### config.mk
export PLATFORM = ihp-sg13g2
export DESIGN_NAME = svc_axi_burst_initiator
export DESIGN_NICKNAME = d
export VERILOG_FILES = /design/src/rtl/svc_axi_burst_initiator.sv
export SDC_FILE = /design/constraint.sdc
export NUM_CORES = 1
export LEC_CHECK = 0
export BUFFER_PORTS_ARGS = -buffer_cell sg13g2_buf_4
export CAP_MARGIN = 20
export CORE_MARGIN = 22
export CORE_UTILIZATION = 30
export DETAILED_ROUTE_END_ITERATION = 8
export HOLD_SLACK_MARGIN = 0.15
export SLEW_MARGIN = 20
export SYNTH_ARGS = -nofsm -noshare
export SYNTH_HDL_FRONTEND = slang
export SYNTH_SLANG_ARGS = --single-unit
### constraint.sdc
create_clock -name clk -period 3.2 [get_ports clk]
set_clock_uncertainty 0.15 [all_clocks]
set_input_delay 0.16 -clock clk [delete_from_list [all_inputs] [get_ports clk]]
set_output_delay 0.16 -clock clk [all_outputs]
set_load 0.05 [all_outputs]
### src/rtl/svc_axi_burst_initiator.sv
// svc_axi_burst_initiator: single-outstanding AXI4 manager turning client burst commands into AW/W/B or AR/R transactions.
// Optional `SVC_AXI_BURST_INIT_4K_CHECK_EN rejects bursts crossing a 4KB boundary without touching the AXI port.
module svc_axi_burst_initiator #(
  parameter int AXI_ADDR_WIDTH = 20,
  parameter int AXI_DATA_WIDTH = 16,
  parameter int AXI_ID_WIDTH   = 4,
  parameter int AXI_STRB_WIDTH = AXI_DATA_WIDTH/8
) (
  input  logic                      clk,
  input  logic                      rst,
  input  logic                      i_cmd_valid,
  output logic                      o_cmd_ready,
  input  logic                      i_cmd_wr_en,
  input  logic [AXI_ADDR_WIDTH-1:0] i_cmd_addr,
  input  logic [7:0]                i_cmd_len,
  input  logic [AXI_ID_WIDTH-1:0]   i_cmd_id,
  input  logic                      i_wr_valid,
  output logic                      o_wr_ready,
  input  logic [AXI_DATA_WIDTH-1:0] i_wr_data,
  input  logic [AXI_STRB_WIDTH-1:0] i_wr_strb,
  output logic                      o_rd_valid,
  input  logic                      i_rd_ready,
  output logic [AXI_DATA_WIDTH-1:0] o_rd_data,
  output logic [AXI_ID_WIDTH-1:0]   o_rd_id,
  output logic [1:0]                o_rd_resp,
  output logic                      o_rd_last,
  output logic                      o_wr_done_valid,
  input  logic                      i_wr_done_ready,
  output logic [AXI_ID_WIDTH-1:0]   o_wr_done_id,
  output logic [1:0]                o_wr_done_resp,
  output logic                      o_m_axi_awvalid,
  input  logic                      i_m_axi_awready,
  output logic [AXI_ADDR_WIDTH-1:0] o_m_axi_awaddr,
  output logic [7:0]                o_m_axi_awlen,
  output logic [2:0]                o_m_axi_awsize,
  output logic [1:0]                o_m_axi_awburst,
  output logic [AXI_ID_WIDTH-1:0]   o_m_axi_awid,
  output logic                      o_m_axi_awlock,
  output logic [3:0]                o_m_axi_awcache,
  output logic [2:0]                o_m_axi_awprot,
  output logic                      o_m_axi_wvalid,
  input  logic                      i_m_axi_wready,
  output logic [AXI_DATA_WIDTH-1:0] o_m_axi_wdata,
  output logic [AXI_STRB_WIDTH-1:0] o_m_axi_wstrb,
  output logic                      o_m_axi_wlast,
  input  logic                      i_m_axi_bvalid,
  output logic                      o_m_axi_bready,
  input  logic [AXI_ID_WIDTH-1:0]   i_m_axi_bid,
  input  logic [1:0]                i_m_axi_bresp,
  output logic                      o_m_axi_arvalid,
  input  logic                      i_m_axi_arready,
  output logic [AXI_ADDR_WIDTH-1:0] o_m_axi_araddr,
  output logic [7:0]                o_m_axi_arlen,
  output logic [2:0]                o_m_axi_arsize,
  output logic [1:0]                o_m_axi_arburst,
  output logic [AXI_ID_WIDTH-1:0]   o_m_axi_arid,
  output logic                      o_m_axi_arlock,
  output logic [3:0]                o_m_axi_arcache,
  output logic [2:0]                o_m_axi_arprot,
  input  logic                      i_m_axi_rvalid,
  output logic                      o_m_axi_rready,
  input  logic [AXI_ID_WIDTH-1:0]   i_m_axi_rid,
  input  logic [AXI_DATA_WIDTH-1:0] i_m_axi_rdata,
  input  logic [1:0]                i_m_axi_rresp,
  input  logic                      i_m_axi_rlast
);
  typedef enum logic [2:0] {S_IDLE, S_WRITE, S_B, S_AR, S_R} state_t;
  state_t r_state, w_next;
  logic [AXI_ADDR_WIDTH-1:0] r_addr;
  logic [7:0] r_len, r_beat;
  logic [AXI_ID_WIDTH-1:0] r_id;
  logic r_aw_done, r_w_done, r_err;
  logic w_cmd_fire, w_cross, w_aw_fire, w_w_fire, w_w_last, w_aw_ok, w_w_ok;
  assign w_cmd_fire = i_cmd_valid && o_cmd_ready;
`ifdef SVC_AXI_BURST_INIT_4K_CHECK_EN
  logic [31:0] w_end;
  assign w_end   = 32'(i_cmd_addr[11:0]) + (32'(i_cmd_len) + 32'd1) * 32'(AXI_STRB_WIDTH);
  assign w_cross = w_end > 32'd4096;
`else
  assign w_cross = 1'b0;
`endif
  assign o_cmd_ready = r_state == S_IDLE;
  assign o_m_axi_awaddr  = r_addr;
  assign o_m_axi_awlen   = r_len;
  assign o_m_axi_awid    = r_id;
  assign o_m_axi_awsize  = 3'($clog2(AXI_STRB_WIDTH));
  assign o_m_axi_awburst = 2'b01;
  assign o_m_axi_awlock  = 1'b0;
  assign o_m_axi_awcache = 4'b0011;
  assign o_m_axi_awprot  = 3'b000;
  assign o_m_axi_araddr  = r_addr;
  assign o_m_axi_arlen   = r_len;
  assign o_m_axi_arid    = r_id;
  assign o_m_axi_arsize  = 3'($clog2(AXI_STRB_WIDTH));
  assign o_m_axi_arburst = 2'b01;
  assign o_m_axi_arlock  = 1'b0;
  assign o_m_axi_arcache = 4'b0011;
  assign o_m_axi_arprot  = 3'b000;
  // A rejected write still drains the client's beats but never reaches the W channel.
  assign o_m_axi_awvalid = r_state == S_WRITE && !r_aw_done && !r_err;
  assign o_wr_ready      = r_state == S_WRITE && !r_w_done && (r_err || i_m_axi_wready);
  assign o_m_axi_wvalid  = r_state == S_WRITE && !r_w_done && !r_err && i_wr_valid;
  assign o_m_axi_wdata   = i_wr_data;
  assign o_m_axi_wstrb   = i_wr_strb;
  assign w_w_last        = r_beat == r_len;
  assign o_m_axi_wlast   = w_w_last;
  assign w_aw_fire = o_m_axi_awvalid && i_m_axi_awready;
  assign w_w_fire  = i_wr_valid && o_wr_ready;
  assign w_aw_ok   = r_aw_done || w_aw_fire || r_err;
  assign w_w_ok    = r_w_done || (w_w_fire && w_w_last);
  assign o_m_axi_bready  = r_state == S_B && !r_err && i_wr_done_ready;
  assign o_wr_done_valid = r_state == S_B && (r_err || i_m_axi_bvalid);
  assign o_wr_done_id    = r_err ? r_id : i_m_axi_bid;
  assign o_wr_done_resp  = r_err ? 2'b10 : i_m_axi_bresp;
  assign o_m_axi_arvalid = r_state == S_AR;
  assign o_m_axi_rready  = r_state == S_R && !r_err && i_rd_ready;
  assign o_rd_valid      = r_state == S_R && (r_err || i_m_axi_rvalid);
  assign o_rd_data       = r_err ? '0 : i_m_axi_rdata;
  assign o_rd_id         = r_err ? r_id : i_m_axi_rid;
  assign o_rd_resp       = r_err ? 2'b10 : i_m_axi_rresp;
  assign o_rd_last       = r_err || i_m_axi_rlast;
  always_comb begin
    w_next = r_state;
    case (r_state)
      S_IDLE:  w_next = !i_cmd_valid ? S_IDLE : i_cmd_wr_en ? S_WRITE : w_cross ? S_R : S_AR;
      S_WRITE: w_next = (w_aw_ok && w_w_ok) ? S_B : S_WRITE;
      S_B:     w_next = (o_wr_done_valid && i_wr_done_ready) ? S_IDLE : S_B;
      S_AR:    w_next = i_m_axi_arready ? S_R : S_AR;
      S_R:     w_next = (o_rd_valid && i_rd_ready && o_rd_last) ? S_IDLE : S_R;
      default: w_next = S_IDLE;
    endcase
  end
  always_ff @(posedge clk or posedge rst) begin
    if (rst) begin
      r_state   <= S_IDLE;
      r_addr    <= '0;
      r_len     <= '0;
      r_id      <= '0;
      r_beat    <= '0;
      r_aw_done <= 1'b0;
      r_w_done  <= 1'b0;
      r_err     <= 1'b0;
    end else begin
      r_state <= w_next;
      if (w_cmd_fire) begin
        r_addr    <= i_cmd_addr;
        r_len     <= i_cmd_len;
        r_id      <= i_cmd_id;
        r_beat    <= '0;
        r_aw_done <= 1'b0;
        r_w_done  <= 1'b0;
        r_err     <= w_cross;
      end else begin
        if (w_w_fire && !w_w_last) r_beat <= r_beat + 8'd1;
        if (w_w_fire && w_w_last) r_w_done <= 1'b1;
        if (w_aw_fire) r_aw_done <= 1'b1;
      end
    end
  end
endmodule

==> results of run 1 <==
-- where the power goes --
| group | switching (W) | internal, W |
|---|---|---|
| sequential | 0.000161 | 0.00109 |
| combinational | 0.00105 | 0.000689 |
| clock | 0.000123 | 0.000106 |
-- sequential cells by signal, indices dropped and copies added (netlist names) --
name	flops
o_m_axi_araddr	20
o_m_axi_arlen	8
r_beat	8
o_m_axi_arid	4
r_state	3
r_aw_done	1
r_w_done	1
-- critical path, stage by stage (launching register included) --
cell and delay [ns]:
dfrbpq_1 0.23, nor3_1 0.22, nand2_2 0.13, buf_1 0.18, buf_1 0.20, buf_1 0.22, mux2_1 0.18
-- through the flow --
stage / util [%] / power (W) / instances
global placement: 38.4 / 0.00294 / 324
global route: 43.8 / 0.00335 / 376
detailed placement: 38.4 / 0.00296 / 324
finish: 43.8 / 0.00322 / 376
CTS: 43.8 / 0.00324 / 376
floorplan: - / 0.00242 / 302
-- cells by family (layout without fill, tap and decap cells) --
group	count (synthesis)	in the layout	synth area share [%]
compound gates	21	21	4.42
buf+inv	118	192	19.2
other cells	2	26	0.322
mux	32	32	12.9
xor+xnor	9	9	2.90
simple gates	51	51	11.4
flops	45	45	48.9
-- routing by layer --
metal | wire length (µm) | up-vias
Metal1 | - | 1020
Metal2 | 6290 | 932
Metal3 | 5070 | 29
Metal4 | 84 | 0
Metal5 | 0 | -
-- cell type report --
cell class                      instances  area (µm²)  area share (%)
Timing Repair Buffer                  172        2470            38.2
Sequential cell                        45        2200            34.0
Multi-Input combinational cell        113        1420            22.0
Tie cell                               26         189            2.91
Clock buffer                            9         131            2.02
Inverter                                8        43.5           0.672
Clock inverter                          3        16.3           0.252
-- placed cells by master, fill, tap and decap left out, types with 3 or more instances in the layout --
master	count
a21oi_1	6
nand2_1	4
nand3_1	3
dlygate4sd3_1	40
mux2_1	32
or3_1	4
and2_1	6
a22oi_1	3
nor3_1	4
nand4_1	4
and3_1	3
o21ai_1	11
dfrbpq_1	45
tielo	18
xnor2_1	9
inv_1	11
tiehi	8
nor2_1	11
buf_1	13
buf_4	128
-- worst max-delay path by stage --
stage,start,end,slack [ns],cells after the start
floorplan,r_state[0],o_m_axi_araddr[10],1.59,4
global placement,r_state[1],o_m_axi_araddr[4],1.65,6
finish,r_state[0],o_m_axi_araddr[11],1.57,6
global route,r_state[1],o_m_axi_araddr[4],1.42,6
detailed placement,r_state[1],o_m_axi_araddr[3],1.57,6
CTS,r_state[1],o_m_axi_araddr[11],1.55,6
-- repair_timing --
action,4_1_cts,5_1_grt
setup buffers,0,0
endpoints found under the hold margin,42,0
hold buffers,40,0
==> metrics.md, run 1 <==
| Metric | Value |
|---|---|
| Fill cells | `846` |
| Port Buffers | `119` |
| Starting DRT DRC Count | `51` |
| Fmax | `0.614 GHz` |
| Grt Metal3 use | `8.54%` |
| WHS Endpoint | `r_w_done` |
| GRT Residual Overflow | `0` |
| Max-Cap Viols | `0` |
| Synth warn | `1` |
| Total GRT Usage | `5.55%` |
| Core Region | `0.0148 mm²` |
| DR DRC count | `0` |
| Hold depth | `5` |
| Synth area leaders | `dfrbpq_1, buf_1, mux2_1` |
| DRT Pass-1 Iters | `4` |
| Final Hold Fails | `0` |
| Num CTS Buffers | `9` |
| Clk buf depth | `2` |
| Dpl hpwl | `9010 µm` |
| Ports | `238` |
| Cell area after placement | `0.00568 mm²` |
| Cell variety after synth | `33` |
| H-tree depth | `3` |
| Metal4 GRT Util | `0.162%` |
| Slew HR | `85.5%` |
| CP max FO | `8` |
| Total wire length | `11400 µm` |
| Cells after synthesis | `278` |
| Outcome | `complete, no violations` |
| Hold Crit Class | `input port to flip-flop` |
| Metal2 usage | `14.2%` |
| Worst Setup Slack, final | `1.57 ns` |
| RSZ-0062 raised after global routing | `no` |
| Max-fanout violation count | `0` |
| Area grow syn2layout | `43.7%` |
| Die W | `167 µm` |
| Top cells by count, synth | `buf_1, dfrbpq_1, mux2_1` |
| Power per Cell Area | `497 mW/mm²` |
| Pre-CTS setup slack | `1.57 ns` |
| First-pass GRT wire length | `16900 µm` |
| Number of synthesized register bits | `45` |
| CP arrival | `1.58 ns` |
| Final TNS setup | `0 ns` |
| Clock Latency Late Sink | `0.23 ns` |
| Worst Tran Pin Value | `0.364 ns` |
| CP Launch Type | `flip-flop` |
| Initial antenna violation count | `0` |
| Syn Area/Cell | `16.2 µm²` |
| Gr busiest metal | `Metal2` |
| Well-Tap Cells | `0` |
| Worst-path clk slew | `0.05 ns` |
| Via count | `1981` |
| Top-count cell post-synth | `buf_1` |
| Routability cong. | `0.601` |
| Fraction of layout cells with a size suffix above 1 | `35.6%` |
| Antenna cells | `0` |
| Clock sink count | `45` |
| WL per Instance | `30.4 µm` |
| Tmin final | `1.63 ns` |
| Crit Path Category | `flip-flop to flip-flop` |
| FF-to-FF path depth | `6` |
| Top_reg_cell synth | `dfrbpq_1` |
| Initial Utilization | `30.5%` |
| Critical Path RT | `3.16 ns` |
| Final setup fails | `0` |
| Share of the synthesized area in the top cell type | `48.9%` |
| DR vias/cell | `5.27` |
| Die area | `0.0278 mm²` |
| Final period util | `50.9%` |
| Antenna Violating Nets Remaining | `0` |
| CP Capture Type | `flip-flop` |
| Number of global-route vias before repair | `2158` |
| Root Driver | `buf_4` |
| Reg2Reg Setup Slack | `1.57 ns` |
| Mapped cell area | `0.00451 mm²` |
| Synth area leader | `dfrbpq_1` |
| Reg-to-reg startpoint | `r_state[0]` |
| P_leak | `584 nW` |
| Reg2Reg Capture Point | `o_m_axi_araddr[11]` |
| Nets | `466` |
| Height of the die | `167 µm` |
| Seq/Total Area, Yosys | `48.9%` |
| Max-slew violations | `0` |
| PostCTS Resize Cnt | `0` |
| Worst vdd ir | `5.83 mV` |
| FP Rows | `32` |
| Design Area, Final | `0.00648 mm²` |
| CTS tree | `done` |
| Largest net degree at the start of global routing | `9` |
| Worst Hold Launch | `i_m_axi_wready` |
| Hold slack final | `0.167 ns` |
(Power assumes the default switching activity.)
==> run 2, diff against run 1 <==
==> constraint.sdc (replaced) <==
create_clock -name clk -period 1.5 [get_ports clk]
set_clock_uncertainty 0.15 [all_clocks]
set_input_delay 0.075 -clock clk [delete_from_list [all_inputs] [get_ports clk]]
set_output_delay 0.075 -clock clk [all_outputs]
set_load 0.05 [all_outputs]
==> metrics.md, run 2 (synthesis results as in run 1) <==
| Metric | Value |
|---|---|
| Outcome | `complete, no violations` |
| Tmin final | `1.41 ns (-0.217 ns)` |
| Hold slack final | `0.159 ns (-0.00743 ns)` |
| Slew HR | `90.0% (+4.5 points)` |
| Clock Latency Late Sink | `0.23 ns (about the same)` |
| Routability cong. | `0.591 (-1.6%)` |
| Worst vdd ir | `14.8 mV (+150%)` |
| Largest net degree at the start of global routing | `9 (unchanged)` |
| Critical-path top delay cell | `dlygate4sd3_1` |
| FF-to-FF path depth | `5 (-1)` |
| Worst Tran Pin Value | `0.251 ns (-0.113 ns)` |
| Post-CTS Setup Inserts | `0 (unchanged)` |
| Total wire length | `13900 µm (+21%)` |
| Total GRT Usage | `6.62% (+1.1 points)` |
| Power per Cell Area | `968 mW/mm² (+95%)` |
| Max-Cap Viols | `0 (unchanged)` |
| Ports | `238 (unchanged)` |
| CP max stage delay | `0.40 ns (+0.17 ns)` |
| Metal2 usage | `15.9% (+1.7 points)` |
| Commonest non-fill, non-tap cell in the layout | `buf_4` |
| Area grow syn2layout | `63.6%` |
| Reg2Reg Capture Point | `r_state[1]` |
| CTS tree | `done` |
| Crit-path cells | `nor3_2, and2_2, a22oi_1, dlygate4sd3_1, o21ai_1` |
| Number of global-route vias before repair | `2420 (+12%)` |
| GRT Residual Overflow | `0 (unchanged)` |
| Starting DRT DRC Count | `55 (+7.8%)` |
| First-pass GRT wire length | `19700 µm (+17%)` |
| Grt Metal3 use | `11.0% (+2.5 points)` |
| Reg-to-reg startpoint | `r_state[1]` |
| FP Rows | `32 (unchanged)` |
| WL per Instance | `32.1 µm (+5.5%)` |
| Initial antenna violation count | `0 (unchanged)` |
| Num CTS Buffers | `9 (unchanged)` |
| Die area | `0.0278 mm² (unchanged)` |
| Port Buffers | `119 (unchanged)` |
| CP max FO | `8 (unchanged)` |
| Dpl hpwl | `8920 µm (-0.94%)` |
| Final setup fails | `0 (unchanged)` |
| Final TNS setup | `0 ns (unchanged)` |
| Nets | `522 (+12%)` |
| Height of the die | `167 µm (unchanged)` |
| Final period util | `94.1% (+43 points)` |
| Antenna Violating Nets Remaining | `0 (unchanged)` |
| P_leak | `548 nW (-6.1%)` |
| WL Metal3 | `6700 µm (+32%)` |
| Max-fanout violation count | `0 (unchanged)` |
| CP Launch Type | `flip-flop` |
| Final Hold Fails | `0 (unchanged)` |
| Largest register FFs | `20 (unchanged)` |
| Metal4 GRT Util | `0.130% (-0.032 points)` |
| Fraction of layout cells with a size suffix above 1 | `31.7% (-3.9 points)` |
| Max-slew violations | `0 (unchanged)` |
| Initial Utilization | `30.5% (unchanged)` |
| Critical Path RT | `1.46 ns (-1.70 ns)` |
| Most frequent cells in the layout | `buf_4, dlygate4sd3_1, dfrbpq_1` |
| Gr busiest metal | `Metal2` |
| Core Region | `0.0148 mm² (unchanged)` |
| Hold Crit Class | `input port to primary output` |
| H-tree depth | `3 (unchanged)` |
| Setup crit end | `r_state[1]` |
| RSZ-0062 raised after global routing | `no` |
| DR vias/cell | `4.95 (-6.1%)` |
| CP Capture Type | `flip-flop` |
| Crit Path Category | `flip-flop to flip-flop` |
| Metal2 Routed Length | `7090 µm (+13%)` |
| Die W | `167 µm (unchanged)` |
| Antenna cells | `0 (unchanged)` |
| DR DRC count | `0 (unchanged)` |
| Fmax | `0.709 GHz (+15%)` |
| Metal4 WL post-DR | `77 µm (-8.3%)` |
| DRT Pass-1 Iters | `4 (unchanged)` |
| Critical Path Start | `r_state[1]` |
| Root Driver | `buf_4` |
| Well-Tap Cells | `0 (unchanged)` |
| Via count | `2138 (+7.9%)` |
| Clock sink count | `45 (unchanged)` |
| Worst-path clk slew | `0.04 ns (about the same)` |
| Reg2Reg Setup Slack | `0.09 ns (-1.48 ns)` |
| Clk buf depth | `2 (unchanged)` |
| CP arrival | `1.37 ns (-0.21 ns)` |
## run 2: changes by cell type in the layout (fill, tap and decap cells not counted), sizes merged
cell         change
buf              +4
dlygate4sd3     +52
## run 2: timing repair
action,CTS,global route
setup endpoints to repair,0,2
hold endpoints to repair,89,0
resized for setup,0,1
hold buffers,92,0
## run 2: worst min path at each step
stage / start / endpoint / slack, ns / depth (start not counted)
after floorplan: i_m_axi_awready / r_aw_done / 0.04 / 2
after global placement: i_wr_data[0] / o_m_axi_wdata[0] / 0.0002 / 0
after detailed placement: i_wr_data[0] / o_m_axi_wdata[0] / 0.0002 / 0
after CTS: i_m_axi_rlast / o_rd_last / 0.16 / 2
after global routing: i_m_axi_rlast / o_rd_last / 0.17 / 2
final: i_m_axi_rlast / o_rd_last / 0.16 / 2
## run 2: layer usage
layer	vias to the layer above	share of wire (%)
Metal5	-	0
Metal4	0	0.56
Metal3	11	48
Metal2	992	51
Metal1	1135	-
## run 2: area by class of cell
class                           count  area, µm²
Tie cell                           26        189
Multi-Input combinational cell    113       1430
Clock inverter                      3       16.3
Fill cell                         790       7430
Timing Repair Buffer              228       3360
Inverter                            8       43.5
Sequential cell                    45       2200
Clock buffer                        9        131
## run 2: per-stage QoR
| step | instances | power (W) | instance area, µm² | utilization (%) | setup WS (ns) |
|---|---|---|---|---|---|
| 4_1_cts | 432 | 0.00719 | 7380 | 49.8 | 0.0240 |
| 6_report | 432 | 0.00714 | 7380 | 49.8 | 0.0892 |
| 5_1_grt | 432 | 0.00742 | 7380 | 49.8 | 0.00255 |
| 2_1_floorplan | 302 | 0.00518 | 4690 | - | 0.00567 |
| 3_5_place_dp | 328 | 0.00632 | 5730 | 38.7 | 0.136 |
| 3_3_place_gp | 328 | 0.00630 | 5730 | 38.7 | 0.182 |
## run 2: worst max-delay path, delay by kind of cell (launching register included)
| kind | cells | cell delay, ns |
|---|---|---|
| AO/OA/AOI/OAI | 2 | 0.14 |
| buffers and inverters | 1 | 0.40 |
| flip-flops | 1 | 0.26 |
| AND/OR/NAND/NOR | 2 | 0.34 |
## run 2: power by group
part | internal (W) | switching [W]
Clock | 0.000226 | 0.000260
Combinational | 0.00161 | 0.00239
Sequential | 0.00232 | 0.000329
==> run 3, diff against run 2 <==
==> constraint.sdc (replaced) <==
create_clock -name clk -period 1.65 [get_ports clk]
set_clock_uncertainty 0.15 [all_clocks]
set_input_delay 0.0825 -clock clk [delete_from_list [all_inputs] [get_ports clk]]
set_output_delay 0.0825 -clock clk [all_outputs]
set_load 0.05 [all_outputs]
==> metrics.md, run 3 (synthesis results as in run 1) <==
| Metric | Value |
|---|---|
| WHS Endpoint | `o_rd_last` |
| First-pass GRT wire length | `20500 µm (+4.0%)` |
| Dpl hpwl | `9040 µm (+1.3%)` |
| Clock Latency Late Sink | `0.23 ns (about the same)` |
| Tmin final | `1.47 ns` |
| Final cell count without fillers | `435 (+0.69%)` |
| Reg-to-reg startpoint | `r_state[1]` |
| RSZ-0062 raised after global routing | `no` |
| CP Launch Type | `flip-flop` |
| Hold slack final | `0.176 ns (+0.0166 ns)` |
| Reg2Reg Setup Slack | `0.19 ns (+0.10 ns)` |
| Well-Tap Cells | `0 (unchanged)` |
| Placed cells | `326 (-0.61%)` |
| Max-fanout violation count | `0 (unchanged)` |
| Critical Path RT | `1.42 ns (-0.04 ns)` |
| Crit-path cells | `xnor2_1, nand4_1, buf_2, nor2_2, buf_1, buf_4` |
| Final TNS setup | `0 ns (unchanged)` |
| Reg2Reg Capture Point | `o_m_axi_arlen[7]` |
| CP Capture Type | `primary output` |
| FF-to-FF path depth | `4 (-1)` |
| Core Region | `0.0148 mm² (unchanged)` |
| CTS tree | `done` |
| Critical-path top delay cell | `dfrbpq_1` |
| Max-slew violations | `0 (unchanged)` |
| Worst Hold Launch | `i_m_axi_rlast` |
| H-tree depth | `3 (unchanged)` |
| Crit Path Category | `flip-flop to primary output` |
| Root Driver | `buf_4` |
| Final period util | `88.9%` |
| Num CTS Buffers | `9 (unchanged)` |
| Worst vdd ir | `15.0 mV (+1.4%)` |
| Clock sink count | `45 (unchanged)` |
| Largest register FFs | `20 (unchanged)` |
| Overall Power | `0.00657 W (-8.0%)` |
| Initial antenna violation count | `0 (unchanged)` |
| DR DRC count | `0 (unchanged)` |
| Antenna Violating Nets Remaining | `0 (unchanged)` |
| Antenna cells | `0 (unchanged)` |
| Fraction of layout cells with a size suffix above 1 | `32.6% (+0.93 points)` |
| P_leak | `545 nW (-0.53%)` |
| Power per Cell Area | `886 mW/mm² (-8.6%)` |
| Area grow syn2layout | `64.6%` |
| CP max FO | `7 (-1)` |
| Height of the die | `167 µm (unchanged)` |
| GRT Residual Overflow | `0 (unchanged)` |
| Outcome | `complete, no violations` |
| DR vias/cell | `4.99 (+0.84%)` |
| Worst-path clk slew | `0.05 ns (about the same)` |
| Largest net degree at the start of global routing | `9 (unchanged)` |
| Fin util | `50.1% (+0.31 points)` |
| Hold depth | `2 (unchanged)` |
| Routability cong. | `0.598 (+1.1%)` |
| Fmax | `0.682 GHz` |
| Total GRT Usage | `6.88% (+0.26 points)` |
| WL per Instance | `33.0 µm (+2.9%)` |
| Most frequent cells in the layout | `buf_4, dlygate4sd3_1, dfrbpq_1` |
| CP arrival | `1.23 ns (-0.14 ns)` |
| Slew HR | `86.3% (-3.7 points)` |
| Port Buffers | `119 (unchanged)` |
| Final setup fails | `0 (unchanged)` |
| Die W | `167 µm (unchanged)` |
| Max-Cap Viols | `0 (unchanged)` |
| Final Hold Fails | `0 (unchanged)` |
| Nets | `525 (+0.57%)` |
| DRT Pass-1 Iters | `4 (unchanged)` |
| Worst Tran Pin Value | `0.345 ns (+0.0937 ns)` |
| Ports | `238 (unchanged)` |
| Via count | `2171 (+1.5%)` |
| Initial Utilization | `30.5% (unchanged)` |
| Clk buf depth | `2 (unchanged)` |
| FP Rows | `32 (unchanged)` |
| Hold Crit Class | `input port to primary output` |
| Die area | `0.0278 mm² (unchanged)` |
| Number of global-route vias before repair | `2490 (+2.9%)` |
| CP max stage delay | `0.24 ns (-0.16 ns)` |
| Starting DRT DRC Count | `46 (-16%)` |
| Total wire length | `14400 µm (+3.6%)` |
| Commonest non-fill, non-tap cell in the layout | `buf_4` |
==> run 3: cell types whose count changed in the layout (fill, tap and decap cells not counted), sizes merged <==
cell,before,now
buf,145,147
dlygate4sd3,92,93
==> run 3: power by group <==
part	total (W)	internal (W)	switching [W]
Sequential	0.00241	0.00211	0.000302
Clock	0.000462	0.000206	0.000255
Combinational	0.00370	0.00150	0.00220
==> run 3: worst max-delay path: cells and delay by family (launching register included) <==
kind | cells | cell delay, ns
XOR/XNOR | 1 | 0.12
flip-flops | 1 | 0.24
AND/OR/NAND/NOR | 2 | 0.26
buffers and inverters | 3 | 0.39
==> run 3: metal layers <==
layer	vias up	GRT usage, %	wire length (µm)
Metal3	17	11.5	6850
Metal1	1141	-	-
Metal4	0	0	76
Metal5	-	0	0
Metal2	1013	16.6	7440
==> run 3: metrics by stage <==
step | setup WS, ns | instance area (µm²)
2_1_floorplan | 0.0412 | 4680
3_3_place_gp | 0.257 | 5720
3_5_place_dp | 0.217 | 5720
4_1_cts | 0.0191 | 7400
5_1_grt | 0.0845 | 7420
6_report | 0.184 | 7420
==> run 3: how the worst max path moves through the flow <==
stage	slack, ns	cells past startpoint	from	endpoint
2_1_floorplan	0.04	4	r_state[0]	o_m_axi_araddr[10]
3_3_place_gp	0.26	5	r_beat[4]	r_beat[4]
3_5_place_dp	0.22	5	o_m_axi_arlen[2]	r_beat[4]
4_1_cts	0.02	8	i_wr_valid	r_beat[5]
5_1_grt	0.08	6	o_m_axi_arlen[7]	o_m_axi_wlast
6_report	0.18	6	r_beat[4]	o_m_axi_wlast
==> run 3: layout make-up <==
type / instances / area (µm²)
fill: 792 / 7380
timing repair buffer: 231 / 3410
sequential: 45 / 2200
multi-input combinational: 113 / 1430
tie: 26 / 189
clock buffer: 9 / 131
inverter: 8 / 43.5
clock inverter: 3 / 16.3
==> run 3: repair_timing <==
item | CTS | global route
endpoints found under the setup margin | 0 | 5
resized for setup | 0 | 1
setup buffers | 0 | 4
hold buffers | 94 | 0
hold endpoints to repair | 92 | 0
